File: src/rtl/det5_pkg.sv
// det5_pkg: shared sizing and FSM encoding for the 5x5 matrix loader and determinant stage.
package det5_pkg;
  localparam int W = 8;
  localparam int N = 5;
  localparam int MAT_W = N * N * W;
  typedef enum logic [1:0] {LOAD, RUN, RESULT, GAP} state_t;
endpackage

File: src/rtl/matriz_loader5x5.sv
// matriz_loader5x5: loads an NxN matrix row-major, runs the determinant stage, holds its result until acked.
module matriz_loader5x5 #(
  parameter int W = 8,
  parameter int N = 5,
  parameter int TIMEOUT = 1023
) (
  input  logic             clk,
  input  logic             rst,
  input  logic [W-1:0]     in_data,
  input  logic             in_valid,
  output logic             in_ready,
  output logic [N*N*W-1:0] matriz_A,
  output logic             start,
  input  logic             done,
  input  logic [W-1:0]     det,
  output logic [W-1:0]     res_det,
  output logic             res_valid,
  input  logic             res_ack,
  output logic             err,
  output logic             busy
);
  import det5_pkg::*;
  localparam int NN = N * N;
  localparam int IW = $clog2(NN);
  state_t state;
  logic [IW-1:0] idx;
  logic [31:0] cnt;
  logic expired;
  assign in_ready = state == LOAD;
  assign busy = state != LOAD;
  assign expired = cnt == 32'(TIMEOUT - 1);
  always_ff @(posedge clk or posedge rst)
    if (rst) begin
      state <= LOAD;
      idx <= '0;
      cnt <= '0;
      matriz_A <= '0;
      start <= 1'b0;
      res_det <= '0;
      res_valid <= 1'b0;
      err <= 1'b0;
    end else begin
      case (state)
        LOAD: if (in_valid) begin
          matriz_A[int'(idx) * W +: W] <= in_data;
          idx <= idx == IW'(NN - 1) ? '0 : idx + IW'(1);
          if (idx == IW'(NN - 1)) begin
            cnt <= '0;
            start <= 1'b1;
            state <= RUN;
          end
        end
        // done takes priority over an expiring counter on the same cycle
        RUN: if (done || expired) begin
          res_det <= done ? det : '0;
          err <= !done;
          res_valid <= 1'b1;
          start <= 1'b0;
          state <= RESULT;
        end else cnt <= cnt + 32'd1;
        RESULT: if (res_ack) begin
          res_valid <= 1'b0;
          state <= GAP;
        end
        default: state <= LOAD;
      endcase
    end
endmodule
File: config.mk
export PLATFORM = ihp-sg13g2
export DESIGN_NAME = matriz_loader5x5
export DESIGN_NICKNAME = d
export VERILOG_FILES = /design/src/rtl/det5_pkg.sv /design/src/rtl/matriz_loader5x5.sv
export SDC_FILE = /design/constraint.sdc
export NUM_CORES = 1
export LEC_CHECK = 0
export ABC_AREA = 1
export BUFFER_PORTS_ARGS = -buffer_cell sg13g2_buf_2
export CAP_MARGIN = 20
export CORE_MARGIN = 20
export CORE_UTILIZATION = 60
export CTS_BUF_LIST = sg13g2_buf_2
export DETAILED_ROUTE_END_ITERATION = 10
export PLACE_DENSITY = 0.88
export SLEW_MARGIN = 10
export SYNTH_ARGS = -nofsm -noshare
export SYNTH_HDL_FRONTEND = slang
export SYNTH_SLANG_ARGS = --single-unit
File: constraint.sdc
create_clock -name clk -period 9.8 [get_ports clk]
set_input_delay 1.47 -clock clk [delete_from_list [all_inputs] [get_ports clk]]
set_output_delay 1.47 -clock clk [all_outputs]
set_load 0.005 [all_outputs]
File: ihp-sg13g2_excerpts/config.mk
# Some lines of ihp-sg13g2/config.mk
# The design's config.mk overrides what is set with ?=.
export DONT_USE_CELLS += \
sg13g2_lgcp_1 \
sg13g2_sighold \
sg13g2_slgcp_1 \
sg13g2_dfrbp_2
export IO_PLACER_V ?= Metal2
export IO_PLACER_H ?= Metal3
export CORE_MARGIN ?= 17.5
export PLACE_DENSITY ?= 0.65
export MIN_ROUTING_LAYER    ?= Metal2
export MAX_ROUTING_LAYER    ?= Metal5
File: ihp-sg13g2_excerpts/tech.lef
# Some lines of ihp-sg13g2/lef/sg13g2_tech.lef
LAYER Metal1
  TYPE ROUTING ;
  DIRECTION HORIZONTAL ;
  PITCH 0.42 ;
  WIDTH 0.16 ;
END Metal1
LAYER Metal2
  TYPE ROUTING ;
  DIRECTION VERTICAL ;
  PITCH 0.48 ;
  WIDTH 0.20 ;
END Metal2
LAYER Metal3
  TYPE ROUTING ;
  DIRECTION HORIZONTAL ;
  PITCH 0.42 ;
  WIDTH 0.20 ;
END Metal3
LAYER Metal4
  TYPE ROUTING ;
  DIRECTION VERTICAL ;
  PITCH 0.48 ;
  WIDTH 0.20 ;
END Metal4
LAYER Metal5
  TYPE ROUTING ;
  DIRECTION HORIZONTAL ;
  PITCH 0.42 ;
  WIDTH 0.20 ;
END Metal5
# Some lines of ihp-sg13g2/lef/sg13g2_stdcell.lef
SITE CoreSite
  CLASS CORE ;
  SIZE 0.48 BY 3.78 ;
END CoreSite
File: ihp-sg13g2_excerpts/setRC.tcl
# Some lines of ihp-sg13g2/setRC.tcl
# Resistance in kohm and capacitance in pF, per um of wire. Final timing uses extracted values instead.
set_layer_rc -layer Metal2 -resistance 2.53519E-03 -capacitance 1.69121E-04
set_layer_rc -layer Metal3 -resistance 1.54329E-03 -capacitance 1.82832E-04
set_layer_rc -layer Metal4 -resistance 6.31424E-04 -capacitance 1.66454E-04
set_layer_rc -layer Metal5 -resistance 6.84051E-04 -capacitance 8.57431E-05
set_wire_rc -signal -resistance 2.07259E-03 -capacitance 1.73072E-04
set_wire_rc -clock -resistance 2.48603E-03 -capacitance 1.44812E-04
File: ihp-sg13g2_excerpts/cells.lib
/* Excerpt of the cell library that the flow read, with its values unchanged. It holds, for a
   selection of cell families, the type with the most total area after synthesis of run 1. Some
   cells of the worst setup path after synthesis of run 1 are included. Some of that path's arcs
   have their delay table, with only the index points near the path's slews and loads. Other cells,
   attributes and tables are omitted. */
/* ihp-sg13g2/lib/sg13g2_stdcell_typ_1p20V_25C.lib */
library (sg13g2_stdcell_typ_1p20V_25C) {
  delay_model : table_lookup;
  capacitive_load_unit (1,pf);
  leakage_power_unit : "1pW";
  time_unit : "1ns";
  voltage_unit : "1V";
  nom_temperature : 25;
  nom_voltage : 1.2;
  operating_conditions (sg13g2_stdcell_typ_1p20V_25C) {
    process : 1;
    temperature : 25;
    voltage : 1.2;
  }
  lu_table_template (TIMING_DELAY_7x7ds1) {
    variable_1 : input_net_transition;
    variable_2 : total_output_net_capacitance;
  }
  cell (sg13g2_a21oi_1) {
    area : 9.072;
    cell_leakage_power : 114.477;
    pin (Y) {
      direction : "output";
      function : "!((A1*A2)+B1)";
    }
    pin (A1) {
      direction : "input";
      capacitance : 0.00301392;
    }
    pin (A2) {
      direction : "input";
      capacitance : 0.00304949;
    }
    pin (B1) {
      direction : "input";
      capacitance : 0.00287829;
    }
  }
  cell (sg13g2_buf_8) {
    area : 23.5872;
    pin (X) {
      direction : "output";
      function : "A";
      timing () {
        related_pin : "A";
        timing_sense : positive_unate;
        timing_type : combinational;
        cell_rise (TIMING_DELAY_7x7ds1) {
          index_1 ("0.0186, 0.0966");
          index_2 ("0.001, 0.1872");
          values ( \
            "0.0558704, 0.128711", \
            "0.0936785, 0.167695" \
          );
        }
      }
    }
    pin (A) {
      direction : "input";
      capacitance : 0.00856578;
    }
  }
  cell (sg13g2_dfrbpq_1) {
    area : 48.9888;
    cell_leakage_power : 510.516;
    pin (Q) {
      direction : "output";
      function : "IQ";
    }
    pin (CLK) {
      direction : "input";
      capacitance : 0.00276968;
    }
    pin (D) {
      direction : "input";
      capacitance : 0.00141962;
    }
    pin (RESET_B) {
      direction : "input";
      capacitance : 0.00508666;
    }
    ff (IQ,IQN) {
      clear : "RESET_B'";
      clocked_on : "CLK";
      next_state : "D";
    }
  }
  cell (sg13g2_inv_1) {
    area : 5.4432;
    pin (Y) {
      direction : "output";
      function : "!(A)";
      timing () {
        related_pin : "A";
        timing_sense : negative_unate;
        timing_type : combinational;
        cell_fall (TIMING_DELAY_7x7ds1) {
          index_1 ("0.0186, 0.0966");
          index_2 ("0.001, 0.0234");
          values ( \
            "0.0198838, 0.0721482", \
            "0.0396842, 0.11785" \
          );
        }
      }
    }
    pin (A) {
      direction : "input";
      capacitance : 0.00286745;
    }
  }
  cell (sg13g2_inv_2) {
    area : 7.2576;
    pin (Y) {
      direction : "output";
      function : "!(A)";
      timing () {
        related_pin : "A";
        timing_sense : negative_unate;
        timing_type : combinational;
        cell_fall (TIMING_DELAY_7x7ds1) {
          index_1 ("0.0186, 0.0966, 0.174, 0.3294");
          index_2 ("0.001, 0.0468, 0.078");
          values ( \
            "0.0173028, 0.0716669, 0.106156", \
            "0.0342181, 0.117249, 0.15504", \
            "0.0429622, 0.15119, 0.195612", \
            "0.0539328, 0.201876, 0.259013" \
          );
        }
      }
    }
    pin (A) {
      direction : "input";
      capacitance : 0.00567488;
    }
  }
  cell (sg13g2_nand2_1) {
    area : 7.2576;
    cell_leakage_power : 81.2456;
    pin (Y) {
      direction : "output";
      function : "!(A*B)";
    }
    pin (A) {
      direction : "input";
      capacitance : 0.00288593;
    }
    pin (B) {
      direction : "input";
      capacitance : 0.00297812;
    }
  }
  cell (sg13g2_nand2_2) {
    area : 10.8864;
    pin (Y) {
      direction : "output";
      function : "!(A*B)";
      timing () {
        related_pin : "B";
        timing_sense : negative_unate;
        timing_type : combinational;
        cell_rise (TIMING_DELAY_7x7ds1) {
          index_1 ("0.0186, 0.0966");
          index_2 ("0.001, 0.0468, 0.078");
          values ( \
            "0.0246127, 0.0903247, 0.133784", \
            "0.0487727, 0.133504, 0.17829" \
          );
        }
      }
    }
    pin (A) {
      direction : "input";
      capacitance : 0.00559162;
    }
    pin (B) {
      direction : "input";
      capacitance : 0.00571313;
    }
  }
  cell (sg13g2_nand3_1) {
    area : 9.072;
    pin (Y) {
      direction : "output";
      function : "!(A*B*C)";
      timing () {
        related_pin : "A";
        timing_sense : negative_unate;
        timing_type : combinational;
        cell_fall (TIMING_DELAY_7x7ds1) {
          index_1 ("0.0186, 0.0966, 0.174");
          index_2 ("0.001, 0.0234");
          values ( \
            "0.0439296, 0.180243", \
            "0.0694206, 0.217081", \
            "0.0856332, 0.252329" \
          );
        }
      }
    }
    pin (A) {
      direction : "input";
      capacitance : 0.00287977;
    }
    pin (B) {
      direction : "input";
      capacitance : 0.00300949;
    }
    pin (C) {
      direction : "input";
      capacitance : 0.00297917;
    }
  }
  cell (sg13g2_nor2_1) {
    area : 7.2576;
    cell_leakage_power : 82.9235;
    pin (Y) {
      direction : "output";
      function : "!(A+B)";
      timing () {
        related_pin : "B";
        timing_sense : negative_unate;
        timing_type : combinational;
        cell_fall (TIMING_DELAY_7x7ds1) {
          index_1 ("0.0186, 0.0966");
          index_2 ("0.001, 0.0234, 0.039");
          values ( \
            "0.0219387, 0.0737406, 0.108211", \
            "0.0431965, 0.119781, 0.157191" \
          );
        }
      }
    }
    pin (A) {
      direction : "input";
      capacitance : 0.00304068;
    }
    pin (B) {
      direction : "input";
      capacitance : 0.00291906;
    }
  }
  cell (sg13g2_o21ai_1) {
    area : 9.072;
    cell_leakage_power : 126.64;
    pin (Y) {
      direction : "output";
      function : "!((A1+A2)*B1)";
    }
    pin (A1) {
      direction : "input";
      capacitance : 0.00337155;
    }
    pin (A2) {
      direction : "input";
      capacitance : 0.0033406;
    }
    pin (B1) {
      direction : "input";
      capacitance : 0.00320963;
    }
  }
}
## Cells and area after synthesis of run 1, for the excerpt's cell types

Instances and area:

| library cell | count | area (µm²) |
|---|---|---|
| dfrbpq_1 | 250 | 12,247.2 |
| nand2_1 | 165 | 1,197.5 |
| nor2_1 | 160 | 1,161.2 |
| o21ai_1 | 128 | 1,161.2 |
| a21oi_1 | 103 | 934.4 |
| inv_1 | 91 | 495.3 |
| nand3_1 | 36 | 326.6 |
| buf_8 | 7 | 165.1 |
| inv_2 | 7 | 50.8 |
| nand2_2 | 4 | 43.5 |
| types not in the excerpt (17) | 128 | 1,326.3 |
| all cells | 1,079 | 19,109.2 |

## Worst setup path after synthesis of run 1, arc by arc

Ideal clock, no wire load.

- Path type: in2reg
- Arrival at the input port: 1.4700 ns

Arcs:

| library cell | arc | edge in and out | input slew (ns) | load (pF) | arc delay (ns) |
|---|---|---|---|---|---|
| inv_1 | A -> Y | rise -> fall | 0.0000 | 0.0089 | 0.0314 |
| nor2_2 | A -> Y | fall -> rise | 0.0298 | 0.0168 | 0.0907 |
| inv_4 | A -> Y | rise -> fall | 0.0883 | 0.0267 | 0.0532 |
| nor2_2 | B -> Y | fall -> rise | 0.0379 | 0.0213 | 0.1009 |
| inv_2 | A -> Y | rise -> fall | 0.1068 | 0.0083 | 0.0491 |
| nor2_2 | B -> Y | fall -> rise | 0.0337 | 0.0087 | 0.0594 |
| inv_2 | A -> Y | rise -> fall | 0.0561 | 0.0083 | 0.0363 |
| nor2_2 | B -> Y | fall -> rise | 0.0253 | 0.0145 | 0.0745 |
| buf_8 | A -> X | rise -> rise | 0.0812 | 0.0436 | 0.1031 |
| inv_4 | A -> Y | rise -> fall | 0.0375 | 0.0317 | 0.0410 |
| nand2_2 | B -> Y | fall -> rise | 0.0331 | 0.0116 | 0.0452 |
| buf_8 | A -> X | rise -> rise | 0.0512 | 0.0291 | 0.0827 |
| nand3_1 | A -> Y | rise -> fall | 0.0293 | 0.0083 | 0.0926 |
| nor2b_2 | A -> Y | fall -> rise | 0.0974 | 0.0087 | 0.0770 |
| nor2_1 | B -> Y | rise -> fall | 0.0674 | 0.0054 | 0.0485 |
| nor3_2 | C -> Y | fall -> rise | 0.0334 | 0.0014 | 0.0526 |

- Arrival: 2.5081 ns
- Required time: 9.6748 ns
- Setup slack: 7.1666 ns

==> metrics.md, run 1 <==
| Metric | Value |
|---|---|
| Worst Setup Slack post-DPL | 6.54 ns |
| Worst path most repeated cell | nor2_2 |
| Number of buffers and inverters on the critical path | 8 |
| Max clock buf depth | 3 |
| TritonCTS buffer count | 64 |
| Register area share after synthesis | 0.641 |
| Peak supply drop | 3.19 mV |
| Core area | 0.0310 mm2 |
| DIE HEIGHT | 218 um |
| Post-cts resize count | 0 |
| Delay-heaviest family, CP | simple AND/OR/NAND/NOR gates |
| IO Count | 234 |
| Final Hold Fails | 0 |
| Setup CP Type | in -> reg |
| Cts hold-fix bufs | 0 |
| Synth Net Count | 1100 |
| Antenna viol nets, final | 0 |
| Crit path capture type | flip-flop |
| Clk slew on worst S/H paths | 0.06 ns |
| Worst EP required | 10.10 ns |
| DR pass1 iterations | 6 |
| Slew HR | 0.791 |
| Startpoint Class | input port |
| Max frequency | 348 MHz |
| Hold depth | 2 |
| CTS tree | done |
| Leakage | 681 nW |
| Overflow after GRT | 0 |
| Max stage delay on crit path | 0.24 ns |
| Initial antenna violation count | 0 |
| Clk_skew | 0.0340 ns |
| Largest net degree at the start of global routing | 9 |
| Max_cap viols | 0 |
| Slew at the pin closest to its max-slew limit | 0.524 ns |
| Hold EP | res_det[1] |
| DRT Metal2 WL | 21.3 mm |
| CTS root buffer | buf_2 |
| Metal4 wire length | 1.72 mm |
| Reg-to-reg endpoint | cnt[3] |
| Synth Cell Area | 0.0191 mm2 |
| HPWL after detailed placement | 33.2 mm |
| Arrival @ worst endpoint | 3.18 ns |
| Synth top area cells | dfrbpq_1 64%, nand2_1 6.3%, nor2_1 6.1% |
| Final worst setup slack | 6.93 ns |
| Synth Register Bits | 250 |
| Share of Yosys cell area claimed by the top area cell type | 0.641 |
| Tapcells | 0 |
| Cell count after synthesis | 1079 |
| RSZ-0062 raised after global routing | false |
| Wire per inst | 29.2 um |
| CTS H-tree lvls | 3 |
| Setup_tns | 0 ns |
| CTS sink count | 250 |
| Final period utilization | 0.293 |
| WL Metal3 | 19.5 mm |
| R2r setup slk | 7.71 ns |
| Ant diodes | 0 |
| Hold path startpoint | res_det[1] |
| Crit path time final | 2.87 ns |
| Synth Area per Inst | 17.7 um2 |
| # fillers | 1359 |
| Number of cells on the critical path | 17 |
| Worst Path Max Fanout | 8 |
| Drt drc | 0 |
| Share of cells above drive strength 1 | 0.240 |
| GRT Resource Usage Total | 0.116 |
| Final setup fails | 0 |
| Cells along the critical path | buf_2, inv_1, nor2_2, inv_4, nor2_2, inv_2, nor2_2, inv_2, nor2_2, buf_1, inv_4, nand2_2, buf_1, nand3_1, nor2b_2, nor2_1, nor3_2 |
| Number of global-route vias before repair | 8740 |
| PwrDens | 148 mW/mm2 |
| Most numerous cell in the Yosys netlist | dfrbpq_1 |
| Post-Route WL | 42.5 mm |
| Via count | 8803 |
| Number of vias per cell | 6.04 |
| Max-fanout violation count | 0 |
| Status | complete, no violations |
| Clock Latency Late Sink | 0.45 ns |
| Most common flop cell mapped by yosys | dfrbpq_1 |
| Iter 0 DRT Violations | 494 |
| Gpl congestion | 0.579 |
| Final Max Slew Viols | 0 |
| YS warnings | 1 |
| Leading area contributor after synthesis | dfrbpq_1 |
| Row count | 46 |
| Worst reg2reg startpoint | state[1] |
| Area added between synthesis and finish | 16.2% |
| Initial core utilization | 0.617 |
| Global-route wire length before repair | 63.8 mm |
| Nets@finish | 1449 |
| Slowest stage cell, crit path | buf_1 |
| Die area | 0.0477 mm2 |
| Worst reg2reg path depth | 17 |
| Commonest cells in the netlist | 250 x dfrbpq_1, 165 x nand2_1, 160 x nor2_1, 128 x o21ai_1, 103 x a21oi_1 |
| Die Width | 218 um |
| Synth cell types | 27 |
| Post-CTS setup buffers | 0 |
| Hold Crit Class | reg -> reg |
| Port-buffer cells | 233 |
[placed cells by master, fill, tap and decap left out]
master and instances:
inv_1 113, dfrbpq_1 250, a21o_1 4, and2_1 3, nor3_2 4, nor2_1 160, inv_2 14, nor3_1 22
a22oi_1 1, buf_1 95, nor2b_2 2, nand2b_1 2, o21ai_1 128, nor2_2 24, xnor2_1 2, nor2b_1 10
buf_2 298, mux2_1 8, nand4_1 4, nand2_2 4, a21oi_1 103, a221oi_1 1, inv_4 4, nand2_1 165
nand3_1 36
[power by group]
group	switching [mW]	internal, mW
Clock	0.242	0.141
Combinational	0.411	0.347
Sequential	0.180	1.96
[cell families after synthesis]
logic type	share of synthesized area
DFF	0.641
AOI/OAI and AO/OA	0.114
and+or+nand+nor	0.181
xor gates and xnor gates	0.00152
buffers and inverters	0.0553
muxes	0.00760
[area by class of cell]
type                    instances  area (um2)  area share
flip-flops and latches        250       12200       0.552
inverters                     101         579      0.0261
multi-input cells             683        5810       0.261
clock inverters                30         181     0.00817
repair buffers                328        2800       0.126
clock buffers                  65         590      0.0266
[flip-flops by register name, summed over array words and instances, names as in the netlist]
register   cells
err            1
matriz_A     200
start          1
res_det        8
cnt           32
res_valid      1
idx            5
state          2
[per-stage QoR]
stage / total power, mW / instance area (um2) / std cells / hold WS [ns] / utilization
final: 3.28 / 22200 / 1457 / 0.295 / 0.717
after global routing: 3.43 / 22200 / 1457 / 0.305 / 0.717
after CTS: 3.28 / 22200 / 1457 / 0.296 / 0.717
after detailed placement: 2.92 / 21400 / 1362 / 0.280 / 0.692
after global placement: 2.88 / 21400 / 1362 / 0.277 / 0.692
after floorplan: 2.47 / 19100 / 1079 / 0.271 / -
[worst max-delay path by stage]
stage                     slack (ns)      from     end
final                           6.93  in_valid  cnt[3]
after global routing            6.86  in_valid  cnt[3]
after CTS                       6.97  in_valid  cnt[3]
after detailed placement        6.54  in_valid  cnt[3]
after global placement          6.61  in_valid  cnt[3]
after floorplan                 3.90       rst  cnt[0]
[tightest hold or removal path, cell delays in order, from the launching register on]
cell and delay [ns]:
dfrbpq_1 0.19, nand2_1 0.04, o21ai_1 0.04
[layer usage]
layer,part of all wire,GRT usage,vias to the layer above
Metal5,0,0,-
Metal4,0.040,0.00323,0
Metal1,-,-,4420
Metal3,0.46,0.188,267
Metal2,0.50,0.284,4116
Power figures use the tool's default switching activity.
==> run 2: changes to the inputs <==
Settings changed: CORE_UTILIZATION 60 to 56, PLACE_DENSITY 0.88 to 0.83.
Clock period 9.8 ns to 2.7 ns, I/O delays scaled along.
==> run 2 against run 1 <==
- the flow now finishes with violations (fanout limit)
- cell area grew 0.80%
- hold slack worse by 0.19 ns
- register-to-register slack lost 6.9 ns
- critical path type is now reg -> reg
- count of clock-buffer cells in the layout increased by 16
==> metrics.md, run 2 (synthesis gave the netlist of run 1 again) <==
| Metric | Value |
|---|---|
| Status | finished with violations |
| Failing checks | fanout limit |
| Cts hold-fix bufs | 0 |
| Arrival @ worst endpoint | 2.23 ns |
| Tapcells | 0 |
| Placed Area | 0.0215 mm2 |
| Setup_tns | 0 ns |
| Overflow after GRT | 0 |
| Share of cells above drive strength 1 | 0.246 |
| Initial core utilization | 0.571 |
| Comb power frac | 0.232 |
| Worst Setup Slack post-DPL | 0.684 ns |
| CTS sink count | 250 |
| Max clock buf depth | 3 |
| Area added between synthesis and finish | 17.1% |
| Most frequent cells in the layout | 315 x buf_2, 250 x dfrbpq_1, 165 x nand2_1 |
| Worst reg2reg path depth | 14 |
| Drt drc | 0 |
| Slew at the pin closest to its max-slew limit | 0.590 ns |
| Clk slew on worst S/H paths | 0.06 ns |
| Final Hold Fails | 0 |
| WL Metal3 | 20.1 mm |
| Biggest regs | matriz_A (200), cnt (32), res_det (8) |
| Gpl congestion | 0.575 |
| Final period utilization | 0.696 |
| Max frequency | 532 MHz |
| Delay-heaviest family, CP | simple AND/OR/NAND/NOR gates |
| Largest net degree at the start of global routing | 17 |
| Ant diodes | 0 |
| Max-fanout violation count | 1 |
| Reg power frac | 0.640 |
| Post-cts resize count | 0 |
| Final Util | 0.669 |
| Die Width | 225 um |
| CTS tree | done |
| HPWL after detailed placement | 34.1 mm |
| Initial antenna violation count | 0 |
| Hold Crit Class | in -> reg |
| Startpoint Class | flip-flop |
| Iter 0 DRT Violations | 459 |
| Post-Route WL | 44.0 mm |
| Final setup fails | 0 |
| Worst Path Max Fanout | 8 |
| Worst path most repeated cell | nor2_2 |
| Number of global-route vias before repair | 9162 |
| Slew HR | 0.765 |
| Antenna viol nets, final | 0 |
| Number of cells on the critical path | 14 |
| Metal4 wire length | 1.39 mm |
| Cells along the critical path | nor2_2, inv_2, nor2_2, inv_2, nor2_2, nor2_1, nor2_2, inv_2, nor2_2, inv_2, nor2b_1, buf_1, nor2_1, a21oi_1 |
| RSZ-0062 raised after global routing | false |
| Wire per inst | 29.8 um |
| TritonCTS buffer count | 74 |
| P_sw | 3.10 mW |
| Nets@finish | 1465 |
| Sw frac | 0.256 |
| DRT Metal2 WL | 22.5 mm |
| DR pass1 iterations | 5 |
| Final Max Slew Viols | 0 |
| Number of buffers and inverters on the critical path | 5 |
| Global-route wire length before repair | 66.0 mm |
| Max FFs per register | 200 |
| Final worst setup slack | 0.820 ns |
| Most common cell after layout, fill and taps aside | buf_2 |
| Peak supply drop | 6.26 mV |
| Row count | 48 |
| Clk pwr share | 0.128 |
| Fin area | 0.0224 mm2 |
| Clock Latency Late Sink | 0.48 ns |
| Clk_skew | 0.0310 ns |
| P_int | 8.99 mW |
| Via count | 8932 |
| GRT Resource Usage Total | 0.113 |
| Die area | 0.0505 mm2 |
| Max stage delay on crit path | 0.29 ns |
| Slowest stage cell, crit path | nor2b_1 |
| Number of vias per cell | 6.04 |
| Hold depth | 3 |
| PwrDens | 540 mW/mm2 |
| Leakage | 821 nW |
| Crit path capture type | flip-flop |
| Setup CP Type | reg -> reg |
| CTS root buffer | buf_2 |
| Core area | 0.0334 mm2 |
| Post-CTS setup buffers | 0 |
| Max_cap viols | 0 |
| Port-buffer cells | 233 |
| DIE HEIGHT | 225 um |
| IO Count | 234 |
| Worst EP required | 3.05 ns |
| CTS H-tree lvls | 4 |
| Crit path time final | 1.88 ns |
| Biggest register | matriz_A |
==> run 2: cell types whose count changed in the layout (fill, tap and decap cells not counted) <==
cell | before | now
buf_1 | 95 | 100
inv_1 | 113 | 116
inv_2 | 14 | 10
buf_2 | 298 | 315
==> run 2: worst register-to-register path: stages (launching register included) <==
cell and delay (ns):
dfrbpq_1 0.24, nor2_2 0.08, inv_2 0.04, nor2_2 0.08, inv_2 0.05, nor2_2 0.09
nor2_1 0.13, nor2_2 0.12, inv_2 0.04, nor2_2 0.10, inv_2 0.11, nor2b_1 0.29
buf_1 0.24, nor2_1 0.06, a21oi_1 0.08
==> run 2: path summary, 6_finish.rpt <==
| path | start | to | slack [ns] |
|---|---|---|---|
| worst max-delay path | idx[0] | matriz_A[14] | 0.82 |
| worst min-delay path | det[1] | res_det[1] | 0.11 |
| worst max register to register | idx[0] | matriz_A[14] | 0.82 |
| worst min register to register | matriz_A[119] | matriz_A[119] | 0.30 |
| max in group asynchronous | rst | matriz_A[88] | 1.69 |
| min in group asynchronous | rst | matriz_A[166] | 0.34 |
==> run 2: through the flow <==
step	power (mW)	std cells	hold slack, ns
2_1_floorplan	8.88	1079	0.271
3_3_place_gp	10.5	1368	0.278
3_5_place_dp	10.6	1368	0.281
4_1_cts	12.1	1478	0.0836
5_1_grt	12.7	1478	0.0359
6_report	12.1	1478	0.105
==> run 2: power groups by stage <==
stage	combinational, mW	sequential [mW]	clock, mW
4_1_cts	2.82	7.74	1.53
2_1_floorplan	1.22	7.67	0
3_5_place_dp	2.82	7.79	0
5_1_grt	3.11	7.84	1.71
3_3_place_gp	2.67	7.78	0
6_report	2.80	7.74	1.55
==> run 2: layout make-up <==
cell class	instances	area [um2]
Sequential cell	250	12200
Fill cell	1599	11100
Multi-Input combinational cell	683	5810
Timing Repair Buffer	334	2850
Clock buffer	81	735
Inverter	101	584
Clock inverter	29	163
==> run 2: per-layer routing <==
| layer | global-route usage | part of all wire |
|---|---|---|
| Metal2 | 0.276 | 0.51 |
| Metal3 | 0.185 | 0.46 |
| Metal4 | 0.00285 | 0.032 |
| Metal5 | 0 | 0.00095 |
==> run 3: changes to the inputs <==
Settings changed: ABC_AREA 1 to 0.
Clock period 2.7 ns to 1.85 ns, I/O delays scaled along.
==> run 3 against run 2 <==
- the run now ends clean
- sequential share of layout area decreased by 0.20 points
- maximum frequency increased by 11%
- wire length decreased by 6.6%
- first-iteration DRC count decreased by 25%
- count of clock-buffer cells in the layout decreased by 16
- flip-flop and latch count unchanged
- die area increased by 1.3%
- power increased by 26%
- critical endpoint is now matriz_A[10]
- largest power group unchanged
==> metrics.md, run 3 <==
| Metric | Value |
|---|---|
| Status | complete, no violations |
| Final setup fails | 0 |
| Register area share after synthesis | 0.631 |
| Largest net degree at the start of global routing | 9 |
| Setup CP Type | reg -> reg |
| Placed cells | 1144 |
| Area added between synthesis and finish | 15.8% |
| YS warnings | 1 |
| Worst EP required | 2.17 ns |
| Comb power frac | 0.201 |
| Synth Net Count | 898 |
| Slew HR | 0.801 |
| CTS tree | done |
| Synth top area cells | dfrbpq_1 63%, mux2_1 14%, o21ai_1 3.7% |
| Cell count after synthesis | 877 |
| Hold Crit Class | in -> reg |
| P_sw | 3.32 mW |
| Most common flop cell mapped by yosys | dfrbpq_1 |
| Clk pwr share | 0.131 |
| Clk slew on worst S/H paths | 0.06 ns |
| Max stage delay on crit path | 0.51 ns |
| Peak supply drop | 16.7 mV |
| Most numerous cell in the Yosys netlist | dfrbpq_1 |
| Number of cells on the critical path | 6 |
| IO Count | 234 |
| Final period utilization | 0.920 |
| Leading area contributor after synthesis | dfrbpq_1 |
| Max_cap viols | 0 |
| Clk_skew | 0.0341 ns |
| Number of vias per cell | 6.15 |
| Ant diodes | 0 |
| Wire per inst | 33.1 um |
| GRT Resource Usage Total | 0.104 |
| Leakage | 860 nW |
| Sw frac | 0.217 |
| CTS sink count | 250 |
| Iter 0 DRT Violations | 346 |
| Delay-heaviest family, CP | simple AND/OR/NAND/NOR gates |
| Final total power | 15.3 mW |
| P_int | 12.0 mW |
| Most frequent cells in the layout | 302 x buf_2, 250 x dfrbpq_1, 153 x mux2_1 |
| Core area | 0.0337 mm2 |
| Port-buffer cells | 233 |
| Synth Area per Inst | 22.1 um2 |
| Initial core utilization | 0.576 |
| Number of buffers and inverters on the critical path | 1 |
| Fin cells | 1243 |
| Global-route wire length before repair | 60.8 mm |
| Setup_tns | 0 ns |
| TritonCTS buffer count | 64 |
| Biggest register | matriz_A |
| Initial antenna violation count | 0 |
| Max layer used | Metal4 |
| Post-CTS setup buffers | 0 |
| Die Width | 226 um |
| Die area | 0.0511 mm2 |
| Max FFs per register | 200 |
| Most common cell after layout, fill and taps aside | buf_2 |
| Crit path capture type | flip-flop |
| Worst Path Max Fanout | 8 |
| Number of global-route vias before repair | 8049 |
| Slew at the pin closest to its max-slew limit | 0.499 ns |
| Cells along the critical path | or2_1, inv_2, nand2_2, nor3_1, nand3_1, mux2_1 |
| Placed Area | 0.0216 mm2 |
| CTS H-tree lvls | 3 |
| Drt drc | 0 |
| CTS root buffer | buf_2 |
| Share of Yosys cell area claimed by the top area cell type | 0.631 |
| HPWL after detailed placement | 31.5 mm |
| Final Hold Fails | 0 |
| Max frequency | 588 MHz |
| Nets@finish | 1239 |
| DRT Metal2 WL | 20.6 mm |
| Via count | 7647 |
| Hold depth | 2 |
| Fin area | 0.0225 mm2 |
| Synth Cell Area | 0.0194 mm2 |
| Tapcells | 0 |
| Post-cts resize count | 0 |
| Biggest regs | matriz_A (200), cnt (32), res_det (8) |
| DIE HEIGHT | 226 um |
| Post-Route WL | 41.2 mm |
| Commonest cells in the netlist | 250 x dfrbpq_1, 153 x mux2_1, 91 x nand2_1, 79 x o21ai_1, 40 x buf_1 |
| Gpl congestion | 0.575 |
| Reg power frac | 0.668 |
| WL Metal3 | 19.5 mm |
| Worst reg2reg path depth | 6 |
| Overflow after GRT | 0 |
| Startpoint Class | flip-flop |
| Synth Register Bits | 250 |
| DR pass1 iterations | 5 |
| Final Max Slew Viols | 0 |
| Max clock buf depth | 3 |
| Share of cells above drive strength 1 | 0.263 |
| Clock Latency Late Sink | 0.46 ns |
| Antenna viol nets, final | 0 |
| Slowest stage cell, crit path | nand3_1 |
| Crit path time final | 1.70 ns |
| Metal4 wire length | 1.04 mm |
| RSZ-0062 raised after global routing | false |
| Synth cell types | 31 |
| Arrival @ worst endpoint | 2.02 ns |
| PwrDens | 680 mW/mm2 |
| Row count | 48 |
| Max-fanout violation count | 0 |
==> run 3: cell types whose count changed after synthesis, moves of 10 or more <==
cell,delta
o21ai_1,-49
nor2_1,-134
a21oi_1,-84
nand4_1,+10
nor2_2,-24
nand3_1,-13
mux2_1,+145
nand2_1,-74
and2_1,+32
buf_1,+19
nor3_1,-14
inv_1,-71
==> run 3: repair_timing <==
item,CTS,global route
endpoints found under the hold margin,0,8
setup endpoints to repair,0,0
hold buffers,0,8
==> run 3: kinds of logic (layout without fill, tap and decap cells) <==
logic type	count (synthesis)	count (layout)	share of synthesized area
and+or+nand+nor	262	262	0.122
buffers and inverters	96	462	0.0453
xor gates and xnor gates	2	2	0.00150
DFF	250	250	0.631
muxes	153	153	0.143
AOI/OAI and AO/OA	114	114	0.0567
==> run 3: power by group through the flow <==
stage | clock network [mW] | registers (mW) | logic (mW)
global placement | 0 | 10.3 | 2.99
detailed placement | 0 | 10.3 | 3.09
floorplan | 0 | 10.2 | 1.47
finish | 2.00 | 10.2 | 3.07
global route | 2.22 | 10.3 | 3.36
CTS | 1.98 | 10.2 | 3.09
==> run 3: per-stage QoR <==
step,setup WS [ns],utilization,hold WS [ns]
floorplan,0.265,-,0.267
global placement,0.303,0.641,0.271
detailed placement,0.217,0.641,0.275
CTS,0.179,0.663,0.0251
global route,0.00840,0.667,0.00136
finish,0.149,0.667,0.0506
==> run 3: final timing paths <==
path | endpoint | slack, ns | start
max in group asynchronous | matriz_A[82] | 1.14 | rst
min reg2reg | matriz_A[148] | 0.29 | matriz_A[148]
max | matriz_A[10] | 0.15 | state[1]
max reg2reg | matriz_A[10] | 0.15 | state[1]
min in group asynchronous | matriz_A[110] | 0.16 | rst
min | matriz_A[3] | 0.05 | in_data[3]
==> run 3: area by class of cell <==
class	instances	area, um2
Sequential cell	250	12200
Fill cell	1477	11200
Multi-Input combinational cell	531	6280
Timing Repair Buffer	350	3080
Clock buffer	65	590
Clock inverter	26	151
Inverter	21	122
==> run 3: layer usage <==
| layer | up-vias | GRT usage |
|---|---|---|
| Metal4 | 0 | 0.00352 |
| Metal1 | 3909 | - |
| Metal5 | - | 0 |
| Metal3 | 156 | 0.176 |
| Metal2 | 3582 | 0.242 |
